--- config.mk ---
export PLATFORM = ihp-sg13g2
export DESIGN_NAME = ldpc_encoder
export DESIGN_NICKNAME = d
export VERILOG_FILES = /design/src/rtl/ldpc_enc_pkg.sv /design/src/rtl/ldpc_enc_parity_acc.sv /design/src/rtl/ldpc_encoder.sv
export SDC_FILE = /design/constraint.sdc
export NUM_CORES = 1
export LEC_CHECK = 0
export BUFFER_PORTS_ARGS = -buffer_cell sg13g2_buf_2
export CAP_MARGIN = 25
export CORE_MARGIN = 18
export CORE_UTILIZATION = 62
export DETAILED_ROUTE_END_ITERATION = 10
export PLACE_DENSITY = 0.82
export SLEW_MARGIN = 20
export SYNTH_ARGS = -nofsm -noshare
export SYNTH_HDL_FRONTEND = slang
export SYNTH_SLANG_ARGS = --single-unit
--- constraint.sdc ---
create_clock -name clk_clk -period 1.9 [get_ports clk_clk]
set_input_delay 0 -clock clk_clk [delete_from_list [all_inputs] [get_ports clk_clk]]
set_output_delay 0 -clock clk_clk [all_outputs]
set_load 0.1 [all_outputs]
--- src/rtl/ldpc_enc_pkg.sv ---
// Shared constants, state encoding and address helper for the IRA-style
// LDPC encoder.
//
// Code geometry (K info bits, M parity bits, DW bits per beat) and the
// interleaver constants (Q, R, DV) live here. Each info bit i toggles the
// accumulator bits addr(i, j) for j = 0..DV-1.
package ldpc_enc_pkg;

  localparam int DW = 2;    // bits per beat on both interfaces
  localparam int K  = 64;   // info bits per codeword
  localparam int M  = 32;   // parity bits per codeword (power of 2)
  localparam int Q  = 5;    // info-bit address stride
  localparam int R  = 11;   // column-offset step
  localparam int DV = 3;    // column weight

  localparam int N          = K + M;
  localparam int INFO_BEATS = K / DW;
  localparam int PAR_BEATS  = M / DW;
  localparam int CW_BEATS   = N / DW;

  localparam int CNT_W  = $clog2(INFO_BEATS > PAR_BEATS ? INFO_BEATS : PAR_BEATS);
  localparam int IDX_W  = $clog2(K);
  localparam int PIDX_W = $clog2(M);

  typedef enum logic [1:0] {
    IDLE,
    INFO,
    PARITY
  } state_t;

  // Accumulator bit touched by connection j of info bit i.
  function automatic logic [PIDX_W-1:0] addr(input int i, input int j);
    return PIDX_W'((i * Q + j * R) % M);
  endfunction

endpackage

--- src/rtl/ldpc_enc_parity_acc.sv ---
// Parity accumulator for the LDPC encoder.
//
// Holds the M-bit accumulator acc and the running parity bit r.
//   clear      : start a new codeword (acc replaced by this beat's toggles)
//   update     : apply the toggles of info_data at info index info_base
//   par_start  : reset the running parity r before the first parity beat
//   emit       : advance r past the parity bits presented on par_bits
//   par_base   : parity index of par_bits[0]
//   par_bits   : p[par_base + l] = prefix XOR of acc up to that index
module ldpc_enc_parity_acc
  import ldpc_enc_pkg::*;
(
  input  logic              clk,
  input  logic              rst,
  input  logic              clear,
  input  logic              update,
  input  logic [IDX_W-1:0]  info_base,
  input  logic [DW-1:0]     info_data,
  input  logic              par_start,
  input  logic              emit,
  input  logic [PIDX_W-1:0] par_base,
  output logic [DW-1:0]     par_bits
);

  logic [M-1:0] acc;
  logic [M-1:0] toggle;
  logic         r;
  logic         r_chain;

  // All toggles of one beat fold into a single mask; two hits on the same
  // address cancel, which is exactly the GF(2) sum.
  // NOTE: every always_comb output gets a default first so no path leaves it
  // unassigned (which would infer a latch).
  always_comb begin
    toggle = '0;
    for (int l = 0; l < DW; l++) begin
      for (int j = 0; j < DV; j++) begin
        if (update && info_data[l]) begin
          toggle[addr(int'(info_base) + l, j)] = ~toggle[addr(int'(info_base) + l, j)];
        end
      end
    end
  end

  // Accumulator chain: each parity bit is the previous one XOR acc[n], lanes
  // processed in increasing index order within the beat.
  // NOTE: blocking assignments here are intentional; r_chain is a
  // combinational ripple through the lanes, not state.
  always_comb begin
    r_chain  = r;
    par_bits = '0;
    for (int l = 0; l < DW; l++) begin
      r_chain     = r_chain ^ acc[par_base + PIDX_W'(l)];
      par_bits[l] = r_chain;
    end
  end

  // NOTE: acc is a plain flop vector, not a RAM, so it takes the async reset
  // like every other state bit.
  always_ff @(posedge clk or posedge rst) begin
    if (rst) begin
      acc <= '0;
      r   <= 1'b0;
    end else begin
      if (clear) acc <= toggle;
      else       acc <= acc ^ toggle;
      if (par_start) r <= 1'b0;
      else if (emit) r <= r_chain;
    end
  end

endmodule

--- src/rtl/ldpc_encoder.sv ---
// Systematic IRA-style LDPC encoder (top level).
//
// Takes K info bits as one Avalon-ST packet of DW-bit beats and emits the
// N = K + M bit codeword (info bits unchanged, then M parity bits) as one
// Avalon-ST packet. Framing is count-based; a single output register sits on
// the source side.
//
// Ports:
//   clk_clk, reset_reset            clock, asynchronous active-high reset
//   in_*  (sop, eop, valid, ready, data)   info sink
//   out_* (sop, eop, valid, ready, data)   codeword source
//   err_framing                     framing error pulse (optional)
//
// Optional feature, macro LDPC_ENCODER_FRAMING_CHECK_EN: adds err_framing,
// which pulses on a missing/early in_eop or an in_sop inside INFO; an in_sop
// inside INFO also restarts the codeword.
module ldpc_encoder
  import ldpc_enc_pkg::*;
(
  input  logic          clk_clk,
  input  logic          reset_reset,
  input  logic          in_startofpacket,
  input  logic          in_endofpacket,
  input  logic          in_valid,
  output logic          in_ready,
  input  logic [DW-1:0] in_data,
  output logic          out_startofpacket,
  output logic          out_endofpacket,
  output logic          out_valid,
  input  logic          out_ready,
  output logic [DW-1:0] out_data
`ifdef LDPC_ENCODER_FRAMING_CHECK_EN
  ,
  output logic          err_framing
`endif
);

  state_t             state, state_nxt;
  logic [CNT_W-1:0]   cnt, cnt_nxt;
  logic               adv, accept, last_info, last_par;
  logic               valid_nxt, sop_nxt, eop_nxt;
  logic [DW-1:0]      data_nxt;
  logic               acc_clear, acc_update, par_start, emit;
  logic [IDX_W-1:0]   info_base;
  logic [PIDX_W-1:0]  par_base;
  logic [DW-1:0]      par_bits;
  logic               err_nxt;

  assign adv       = !out_valid || out_ready;
  assign in_ready  = (state != PARITY) && adv;
  assign accept    = in_valid && in_ready;
  assign last_info = (cnt == CNT_W'(INFO_BEATS - 1));
  assign last_par  = (cnt == CNT_W'(PAR_BEATS - 1));
  assign par_base  = PIDX_W'(int'(cnt) * DW);

  always_comb begin
    state_nxt  = state;
    cnt_nxt    = cnt;
    valid_nxt  = out_valid;
    sop_nxt    = out_startofpacket;
    eop_nxt    = out_endofpacket;
    data_nxt   = out_data;
    acc_clear  = 1'b0;
    acc_update = 1'b0;
    par_start  = 1'b0;
    emit       = 1'b0;
    info_base  = IDX_W'(int'(cnt) * DW);
    err_nxt    = 1'b0;

    // The output slot drains on adv unless a new beat refills it below.
    if (adv) begin
      valid_nxt = 1'b0;
      sop_nxt   = 1'b0;
      eop_nxt   = 1'b0;
    end

    unique case (state)
      IDLE: begin
        // Beats without sop are accepted and dropped.
        if (accept && in_startofpacket) begin
          acc_clear  = 1'b1;
          acc_update = 1'b1;
          info_base  = '0;
          valid_nxt  = 1'b1;
          sop_nxt    = 1'b1;
          data_nxt   = in_data;
          state_nxt  = INFO;
          cnt_nxt    = CNT_W'(1);
`ifdef LDPC_ENCODER_FRAMING_CHECK_EN
          err_nxt    = in_endofpacket;
`endif
        end
      end
      INFO: begin
        if (accept) begin
          acc_update = 1'b1;
          valid_nxt  = 1'b1;
          data_nxt   = in_data;
          if (last_info) begin
            state_nxt = PARITY;
            cnt_nxt   = '0;
            par_start = 1'b1;
          end else begin
            cnt_nxt = cnt + CNT_W'(1);
          end
`ifdef LDPC_ENCODER_FRAMING_CHECK_EN
          if (in_startofpacket) begin
            // Restart: the partial codeword already sent is left without eop.
            acc_clear = 1'b1;
            info_base = '0;
            sop_nxt   = 1'b1;
            state_nxt = INFO;
            cnt_nxt   = CNT_W'(1);
            par_start = 1'b0;
            err_nxt   = 1'b1;
          end else begin
            err_nxt = (in_endofpacket != last_info);
          end
`endif
        end
      end
      PARITY: begin
        if (adv) begin
          emit      = 1'b1;
          valid_nxt = 1'b1;
          data_nxt  = par_bits;
          eop_nxt   = last_par;
          if (last_par) begin
            state_nxt = IDLE;
            cnt_nxt   = '0;
          end else begin
            cnt_nxt = cnt + CNT_W'(1);
          end
        end
      end
      default: state_nxt = IDLE;
    endcase
  end

  always_ff @(posedge clk_clk or posedge reset_reset) begin
    if (reset_reset) begin
      state             <= IDLE;
      cnt               <= '0;
      out_valid         <= 1'b0;
      out_startofpacket <= 1'b0;
      out_endofpacket   <= 1'b0;
      out_data          <= '0;
    end else begin
      state             <= state_nxt;
      cnt               <= cnt_nxt;
      out_valid         <= valid_nxt;
      out_startofpacket <= sop_nxt;
      out_endofpacket   <= eop_nxt;
      out_data          <= data_nxt;
    end
  end

`ifdef LDPC_ENCODER_FRAMING_CHECK_EN
  always_ff @(posedge clk_clk or posedge reset_reset) begin
    if (reset_reset) err_framing <= 1'b0;
    else             err_framing <= err_nxt;
  end
`else
  // Framing is purely count-based in this build; in_eop and the error term
  // have no consumer.
  logic unused_framing;
  assign unused_framing = in_endofpacket ^ err_nxt;
`endif

  ldpc_enc_parity_acc u_acc (
    .clk       (clk_clk),
    .rst       (reset_reset),
    .clear     (acc_clear),
    .update    (acc_update),
    .info_base (info_base),
    .info_data (in_data),
    .par_start (par_start),
    .emit      (emit),
    .par_base  (par_base),
    .par_bits  (par_bits)
  );

endmodule

--- ihp-sg13g2_excerpts/config.mk ---
# From ihp-sg13g2/config.mk (excerpt)
# A value set with ?= is a default, which the design's own settings replace.
export DONT_USE_CELLS += \
sg13g2_lgcp_1 \
sg13g2_sighold \
sg13g2_slgcp_1 \
sg13g2_dfrbp_2
export IO_PLACER_V ?= Metal2
export IO_PLACER_H ?= Metal3
export MIN_ROUTING_LAYER    ?= Metal2
export MAX_ROUTING_LAYER    ?= Metal5
--- ihp-sg13g2_excerpts/tech.lef ---
# From ihp-sg13g2/lef/sg13g2_tech.lef (excerpt)
LAYER Metal1
  TYPE ROUTING ;
  DIRECTION HORIZONTAL ;
  PITCH 0.42 ;
  WIDTH 0.16 ;
END Metal1
LAYER Metal2
  TYPE ROUTING ;
  DIRECTION VERTICAL ;
  PITCH 0.48 ;
  WIDTH 0.20 ;
END Metal2
LAYER Metal3
  TYPE ROUTING ;
  DIRECTION HORIZONTAL ;
  PITCH 0.42 ;
  WIDTH 0.20 ;
END Metal3
LAYER Metal4
  TYPE ROUTING ;
  DIRECTION VERTICAL ;
  PITCH 0.48 ;
  WIDTH 0.20 ;
END Metal4
LAYER Metal5
  TYPE ROUTING ;
  DIRECTION HORIZONTAL ;
  PITCH 0.42 ;
  WIDTH 0.20 ;
END Metal5
# From ihp-sg13g2/lef/sg13g2_stdcell.lef (excerpt)
SITE CoreSite
  CLASS CORE ;
  SIZE 0.48 BY 3.78 ;
END CoreSite
--- ihp-sg13g2_excerpts/setRC.tcl ---
# From ihp-sg13g2/setRC.tcl (excerpt)
# kohm/um and pF/um, for estimates until the routed wires are extracted.
set_layer_rc -layer Metal2 -resistance 2.53519E-03 -capacitance 1.69121E-04
set_layer_rc -layer Metal3 -resistance 1.54329E-03 -capacitance 1.82832E-04
set_layer_rc -layer Metal4 -resistance 6.31424E-04 -capacitance 1.66454E-04
set_layer_rc -layer Metal5 -resistance 6.84051E-04 -capacitance 8.57431E-05
set_wire_rc -signal -resistance 2.07259E-03 -capacitance 1.73072E-04
set_wire_rc -clock -resistance 2.48603E-03 -capacitance 1.44812E-04
--- ihp-sg13g2_excerpts/cells.lib ---
/* An excerpt, not the whole library; the values are those that the flow read. It holds, for a
   selection of cell families, the type with the most instances after synthesis. It also covers part
   of the worst setup path after synthesis. Delay tables are given for some arcs of that path. The
   other tables are samples, cut to their first index points. Other cells, attributes and tables are
   omitted. */
/* ihp-sg13g2/lib/sg13g2_stdcell_typ_1p20V_25C.lib */
library (sg13g2_stdcell_typ_1p20V_25C) {
  delay_model : table_lookup;
  capacitive_load_unit (1,pf);
  leakage_power_unit : "1pW";
  time_unit : "1ns";
  voltage_unit : "1V";
  nom_temperature : 25;
  nom_voltage : 1.2;
  operating_conditions (sg13g2_stdcell_typ_1p20V_25C) {
    process : 1;
    temperature : 25;
    voltage : 1.2;
  }
  lu_table_template (TIMING_DELAY_7x7ds1) {
    variable_1 : input_net_transition;
    variable_2 : total_output_net_capacitance;
  }
  power_lut_template (passive_POWER_7x1ds1) {
    variable_1 : input_transition_time;
  }
  cell (sg13g2_a21oi_1) {
    area : 9.072;
    cell_leakage_power : 114.477;
    pin (Y) {
      direction : "output";
      function : "!((A1*A2)+B1)";
      max_capacitance : 0.3;
    }
    pin (A1) {
      direction : "input";
      capacitance : 0.00301392;
    }
    pin (A2) {
      direction : "input";
      capacitance : 0.00304949;
    }
    pin (B1) {
      direction : "input";
      capacitance : 0.00287829;
    }
  }
  cell (sg13g2_buf_2) {
    area : 9.072;
    pin (X) {
      direction : "output";
      function : "A";
      max_capacitance : 0.6;
      timing () {
        related_pin : "A";
        timing_sense : positive_unate;
        timing_type : combinational;
        cell_fall (TIMING_DELAY_7x7ds1) {
          index_1 ("0.0186, 0.0966, 0.174, 0.3294, 0.6408, 1.263, 2.5074");
          index_2 ("0.001, 0.0468, 0.078, 0.1296, 0.216, 0.36, 0.6");
          values ( \
            "0.0610477, 0.122568, 0.157706, 0.215185, 0.311077, 0.470558, 0.736255", \
            "0.0973287, 0.160149, 0.195372, 0.252816, 0.348678, 0.508213, 0.773823", \
            "0.121182, 0.185907, 0.221283, 0.278717, 0.374545, 0.533945, 0.799671", \
            "0.154834, 0.224317, 0.259635, 0.317004, 0.4127, 0.572011, 0.837483", \
            "0.200369, 0.278554, 0.314848, 0.371552, 0.466412, 0.625818, 0.890958", \
            "0.25536, 0.348347, 0.386094, 0.442896, 0.537948, 0.696205, 0.961124", \
            "0.323575, 0.436744, 0.478766, 0.539276, 0.635419, 0.794093, 1.05872" \
          );
        }
      }
    }
    pin (A) {
      direction : "input";
      capacitance : 0.00261926;
    }
  }
  cell (sg13g2_dfrbpq_1) {
    area : 48.9888;
    cell_leakage_power : 510.516;
    pin (Q) {
      direction : "output";
      function : "IQ";
      max_capacitance : 0.3;
      timing () {
        related_pin : "CLK";
        timing_sense : non_unate;
        timing_type : rising_edge;
        cell_fall (TIMING_DELAY_7x7ds1) {
          index_1 ("0.0186, 0.0966, 0.174, 0.3294, 0.6408, 1.263, 2.5074");
          index_2 ("0.001, 0.0234, 0.039, 0.0648, 0.108, 0.18, 0.3");
          values ( \
            "0.154285, 0.209118, 0.243731, 0.300859, 0.396453, 0.555453, 0.820278", \
            "0.191894, 0.246853, 0.281603, 0.338701, 0.434144, 0.593605, 0.857955", \
            "0.217177, 0.272107, 0.306819, 0.363899, 0.459339, 0.618299, 0.883161", \
            "0.253708, 0.308658, 0.343414, 0.400468, 0.495945, 0.654813, 0.919667", \
            "0.304544, 0.359502, 0.394272, 0.451322, 0.546755, 0.705678, 0.97054", \
            "0.373717, 0.428682, 0.463415, 0.520528, 0.615938, 0.774976, 1.03977", \
            "0.460282, 0.51517, 0.549932, 0.607023, 0.702482, 0.861511, 1.12629" \
          );
        }
      }
    }
    pin (CLK) {
      direction : "input";
      capacitance : 0.00276968;
      internal_power () {
        rise_power (passive_POWER_7x1ds1) {
          index_1 ("0.0186, 0.0966");
          values ( \
            "0.0110468, 0.0106605" \
          );
        }
      }
    }
    pin (D) {
      direction : "input";
      capacitance : 0.00141962;
    }
    pin (RESET_B) {
      direction : "input";
      capacitance : 0.00508666;
    }
    ff (IQ,IQN) {
      clear : "RESET_B'";
      clocked_on : "CLK";
      next_state : "D";
    }
  }
  cell (sg13g2_nor2_1) {
    area : 7.2576;
    cell_leakage_power : 82.9235;
    pin (Y) {
      direction : "output";
      function : "!(A+B)";
      max_capacitance : 0.3;
      timing () {
        related_pin : "A";
        timing_sense : negative_unate;
        timing_type : combinational;
        cell_rise (TIMING_DELAY_7x7ds1) {
          index_1 ("0.0186, 0.0966, 0.174, 0.3294, 0.6408, 1.263, 2.5074");
          index_2 ("0.001, 0.0234, 0.039, 0.0648, 0.108, 0.18, 0.3");
          values ( \
            "0.0419479, 0.172917, 0.262696, 0.410879, 0.65908, 1.07259, 1.76256", \
            "0.0656106, 0.20404, 0.294121, 0.442904, 0.691418, 1.10509, 1.79543", \
            "0.078468, 0.231196, 0.322426, 0.471306, 0.720053, 1.13415, 1.82326", \
            "0.0942048, 0.278964, 0.376611, 0.528871, 0.778382, 1.19248, 1.88214", \
            "0.113173, 0.354733, 0.468592, 0.635964, 0.89528, 1.31255, 2.0027", \
            "0.138483, 0.462657, 0.607311, 0.806095, 1.09842, 1.54006, 2.23976", \
            "0.171975, 0.607649, 0.801928, 1.06065, 1.41535, 1.92632, 2.68189" \
          );
        }
      }
    }
    pin (A) {
      direction : "input";
      capacitance : 0.00304068;
    }
    pin (B) {
      direction : "input";
      capacitance : 0.00291906;
    }
  }
  cell (sg13g2_o21ai_1) {
    area : 9.072;
    cell_leakage_power : 126.64;
    pin (Y) {
      direction : "output";
      function : "!((A1+A2)*B1)";
      max_capacitance : 0.3;
    }
    pin (A1) {
      direction : "input";
      capacitance : 0.00337155;
    }
    pin (A2) {
      direction : "input";
      capacitance : 0.0033406;
    }
    pin (B1) {
      direction : "input";
      capacitance : 0.00320963;
    }
  }
}
# --- Use of the excerpt's cells after synthesis ---
synth_cells_by_type:
  columns: ["lib_cell", "count", "area_um2"]
  rows:
  - ["dfrbpq_1", 45, 2204.5]
  - ["nor2_1", 37, 268.5]
  - ["o21ai_1", 31, 281.2]
  - ["a21oi_1", 25, 226.8]
  - ["buf_2", 5, 45.4]
  - ["types not in the excerpt (29)", 197, 2411.1]
  - ["total", 340, 5437.5]

# --- Worst setup path after synthesis, arc by arc ---
# OpenSTA, ideal clock, no wires.
synth_path_start:
  kind: "register -> register"
  launch_clock_arrival_ns: 0.0000
synth_path_arcs:
  columns: ["lib_cell", "arc", "edge_in_out", "input_slew_ns", "load_pF", "arc_delay_ns", "out_arrival_ns"]
  rows:
  - ["dfrbpq_1", "CLK->Q", "rise->fall", 0.0000, 0.1051, 0.3811, 0.3811]
  - ["nor2b_1", "B_N->Y", "fall->fall", 0.3227, 0.0026, 0.1447, 0.5258]
  - ["buf_2", "A->X", "fall->fall", 0.0318, 0.0319, 0.1088, 0.6346]
  - ["nor2_1", "A->Y", "fall->rise", 0.0606, 0.1033, 0.6495, 1.2841]
  - ["o21ai_1", "B1->Y", "rise->fall", 0.8488, 0.0014, 0.1070, 1.3911]
synth_path_end:
  t_arrival_ns: 1.3911
  required_time_ns: 1.7482
  path_slack_ns: 0.3571

==> metrics.txt <==
max-cap violation count 0; fmax approximately 640 MHz; multiplexer share of the synthesized area 10.9%; Worst EP arrival 1.68 ns; largest family of logic cells by synthesized area simple AND/OR/NAND/NOR gates; Final Slew Violations 0; critical path class reg -> reg; XOR/XNOR Fraction of Synth Area 6.41%; most numerous cell in the Yosys netlist dfrbpq_1; hold_buf cts 1; CTS Sinks 45; die area 16800 sq um; final hold viol count 0; clk slew on worst S/H paths 0.05 ns; CTS root buffer buf_4; worst slew pin tran between 0.4 and 0.5 ns; setup TNS 0 ns; Max-slew headroom 83.1%; synthesized cell area 5440 sq um; crit path max fanout 7; largest net degree at the start of global routing 9; Worst Slack Setup Final 0.326 ns; DR pass1 iterations 4; compound-gate portion of the synthesized area 13.5%; Synth area leaders dfrbpq_1 (41%), mux2_1 (5.7%), o21ai_1 (5.2%); Synth area leader dfrbpq_1; Metal4 usage 0.527%; Critical Path RT 2.00 ns; Synth Register Bits 45; CTS tree built; die height between 100 and 150 um; GRT overflow 0; Leak 195 nW; Worst Hold Class in -> reg; DRC Markers 0; post_cts resized 0; Power Density around 740 nW/um^2; share of layout cells above drive strength 1 7.92%; vias in the first global route 2688; unrepaired setup endpoints after global routing no; Setup violations, final 0; syn nets 348; DP Cell Count 366; CTS buffer count 9; Fin Hold WS 0.0291 ns; Total GRT Usage 8.86%; sequential fraction of the synthesis area 40.5%; Post-Syn Instances 340; total number of vias 2781; crit path launch type flip-flop; vias per cell 7.34; simple-gate share of the synthesized area 24.0%; Synth warnings 1; core area approximately 8400 sq um; Setup Buffers After CTS 0; max-fanout violation count 0; Synth top cells by count dfrbpq_1 (45), nor2_1 (37), o21ai_1 (31); H-tree depth 3; Post-DP HPWL 8270 um; starting density of the core 64.4%; latest clock arrival within the worst-skew pair about 0.24 ns; min cycle time layout 1.57 ns; Inserted Diodes 0; RePlAce Congestion 0.570; final worst path period share 82.8%; Mean Syn Cell Area around 16 sq um; Layout area overhead 5.91%; routed wire length 10500 um; Row Count 24; CTS Buffer Depth 2; die width 130 um; share of the synthesized area in the top cell type between 40% and 50%; kind of end point of the critical path flip-flop; post-DR wirelength/cell 27.6 um; Final #Nets 386; I/O pins 14; grt Metal3 use 13.2%; Metal2 usage 23.1%; GRT busiest layer Metal2; Port-buffer cells 12; ys flop type dfrbpq_1; wire length of the first global-routing pass 17000 um; Tapcells 0; Final ANT Viol Nets 0; Layout Cells excl Fill 379; post-synthesis cell type count 34; Peak VDD IR a little over 0.006 V; initial antenna violation count 0; status finished clean; skew final 0.0114 ns; Setup WS pre-CTS 0.338 ns; Iteration-0 DRC Markers 297
## worst paths after layout
path                             start             to  slack [ns]  cells after the start
hold reg to reg            out_data[0]    out_data[0]        0.31                      2
max in group asynchronous  reset_reset   u_acc.acc[9]        1.27                      5
setup reg to reg                cnt[1]        u_acc.r        0.33                      7
hold / removal              in_data[0]    out_data[0]        0.03                      3
min in group asynchronous  reset_reset  u_acc.acc[26]        0.07                      2
setup / recovery                cnt[1]        u_acc.r        0.33                      7
## state kept, by name, summed over array words and instances, names as in the netlist
signal / count
out_startofpacket: 1
state: 2
out_endofpacket: 1
u_acc.acc: 32
cnt: 5
out_valid: 1
u_acc.r: 1
out_data: 2
## final cells by class
| class | instances | area (sq um) |
|---|---|---|
| Timing Repair Buffer | 46 | 370 |
| Clock buffer | 9 | 131 |
| Multi-Input combinational cell | 266 | 2980 |
| Fill cell | 425 | 2690 |
| Clock inverter | 3 | 16.3 |
| Sequential cell | 45 | 2200 |
| Inverter | 10 | 54.4 |
## layout by cell type, fill, tap and decap left out, types with 15 or more instances in the layout
| cell type | netlist | layout |
|---|---|---|
| buf_2 | 5 | 15 |
| dfrbpq_1 | 45 | 45 |
| mux2_1 | 17 | 17 |
| a21oi_1 | 25 | 25 |
| nand2_1 | 24 | 24 |
| o21ai_1 | 31 | 31 |
| buf_1 | 11 | 30 |
| nor2_1 | 37 | 37 |
## worst max-delay path, stage by stage, from the launching register on
cell and delay, ns:
dfrbpq_1 0.28, buf_1 0.21, mux2_1 0.20, mux4_1 0.21, mux2_1 0.13, xnor2_1 0.13
xor2_1 0.14, a221oi_1 0.15
## cells by family (layout without fill, tap and decap cells)
kind of cell / count (synthesis) / count (layout)
and+or+nand+nor: 143 / 143
AOI/OAI and AO/OA: 74 / 74
DFF: 45 / 45
buffers and inverters: 29 / 68
muxes: 25 / 25
xor gates and xnor gates: 24 / 24
## report_power, final
part,internal (mW),switching [mW]
registers,1.81,0.212
clock network,0.179,0.214
logic,0.832,1.01
## through the flow
stage / power (mW) / area, sq um / utilization [%]
floorplan: 3.47 / 5440 / -
global placement: 3.77 / 5600 / 66.2
detailed placement: 3.83 / 5600 / 66.2
CTS: 4.24 / 5760 / 68.2
global route: 4.49 / 5760 / 68.2
finish: 4.26 / 5760 / 68.2
## layer usage
metal / wire length [um] / up-vias
Metal3: 4540 / 166
Metal2: 4930 / 1270
Metal4: 932 / 11
Metal5: 66 / -
Metal1: - / 1334
Note: power is estimated with default switching activity, not from simulation.
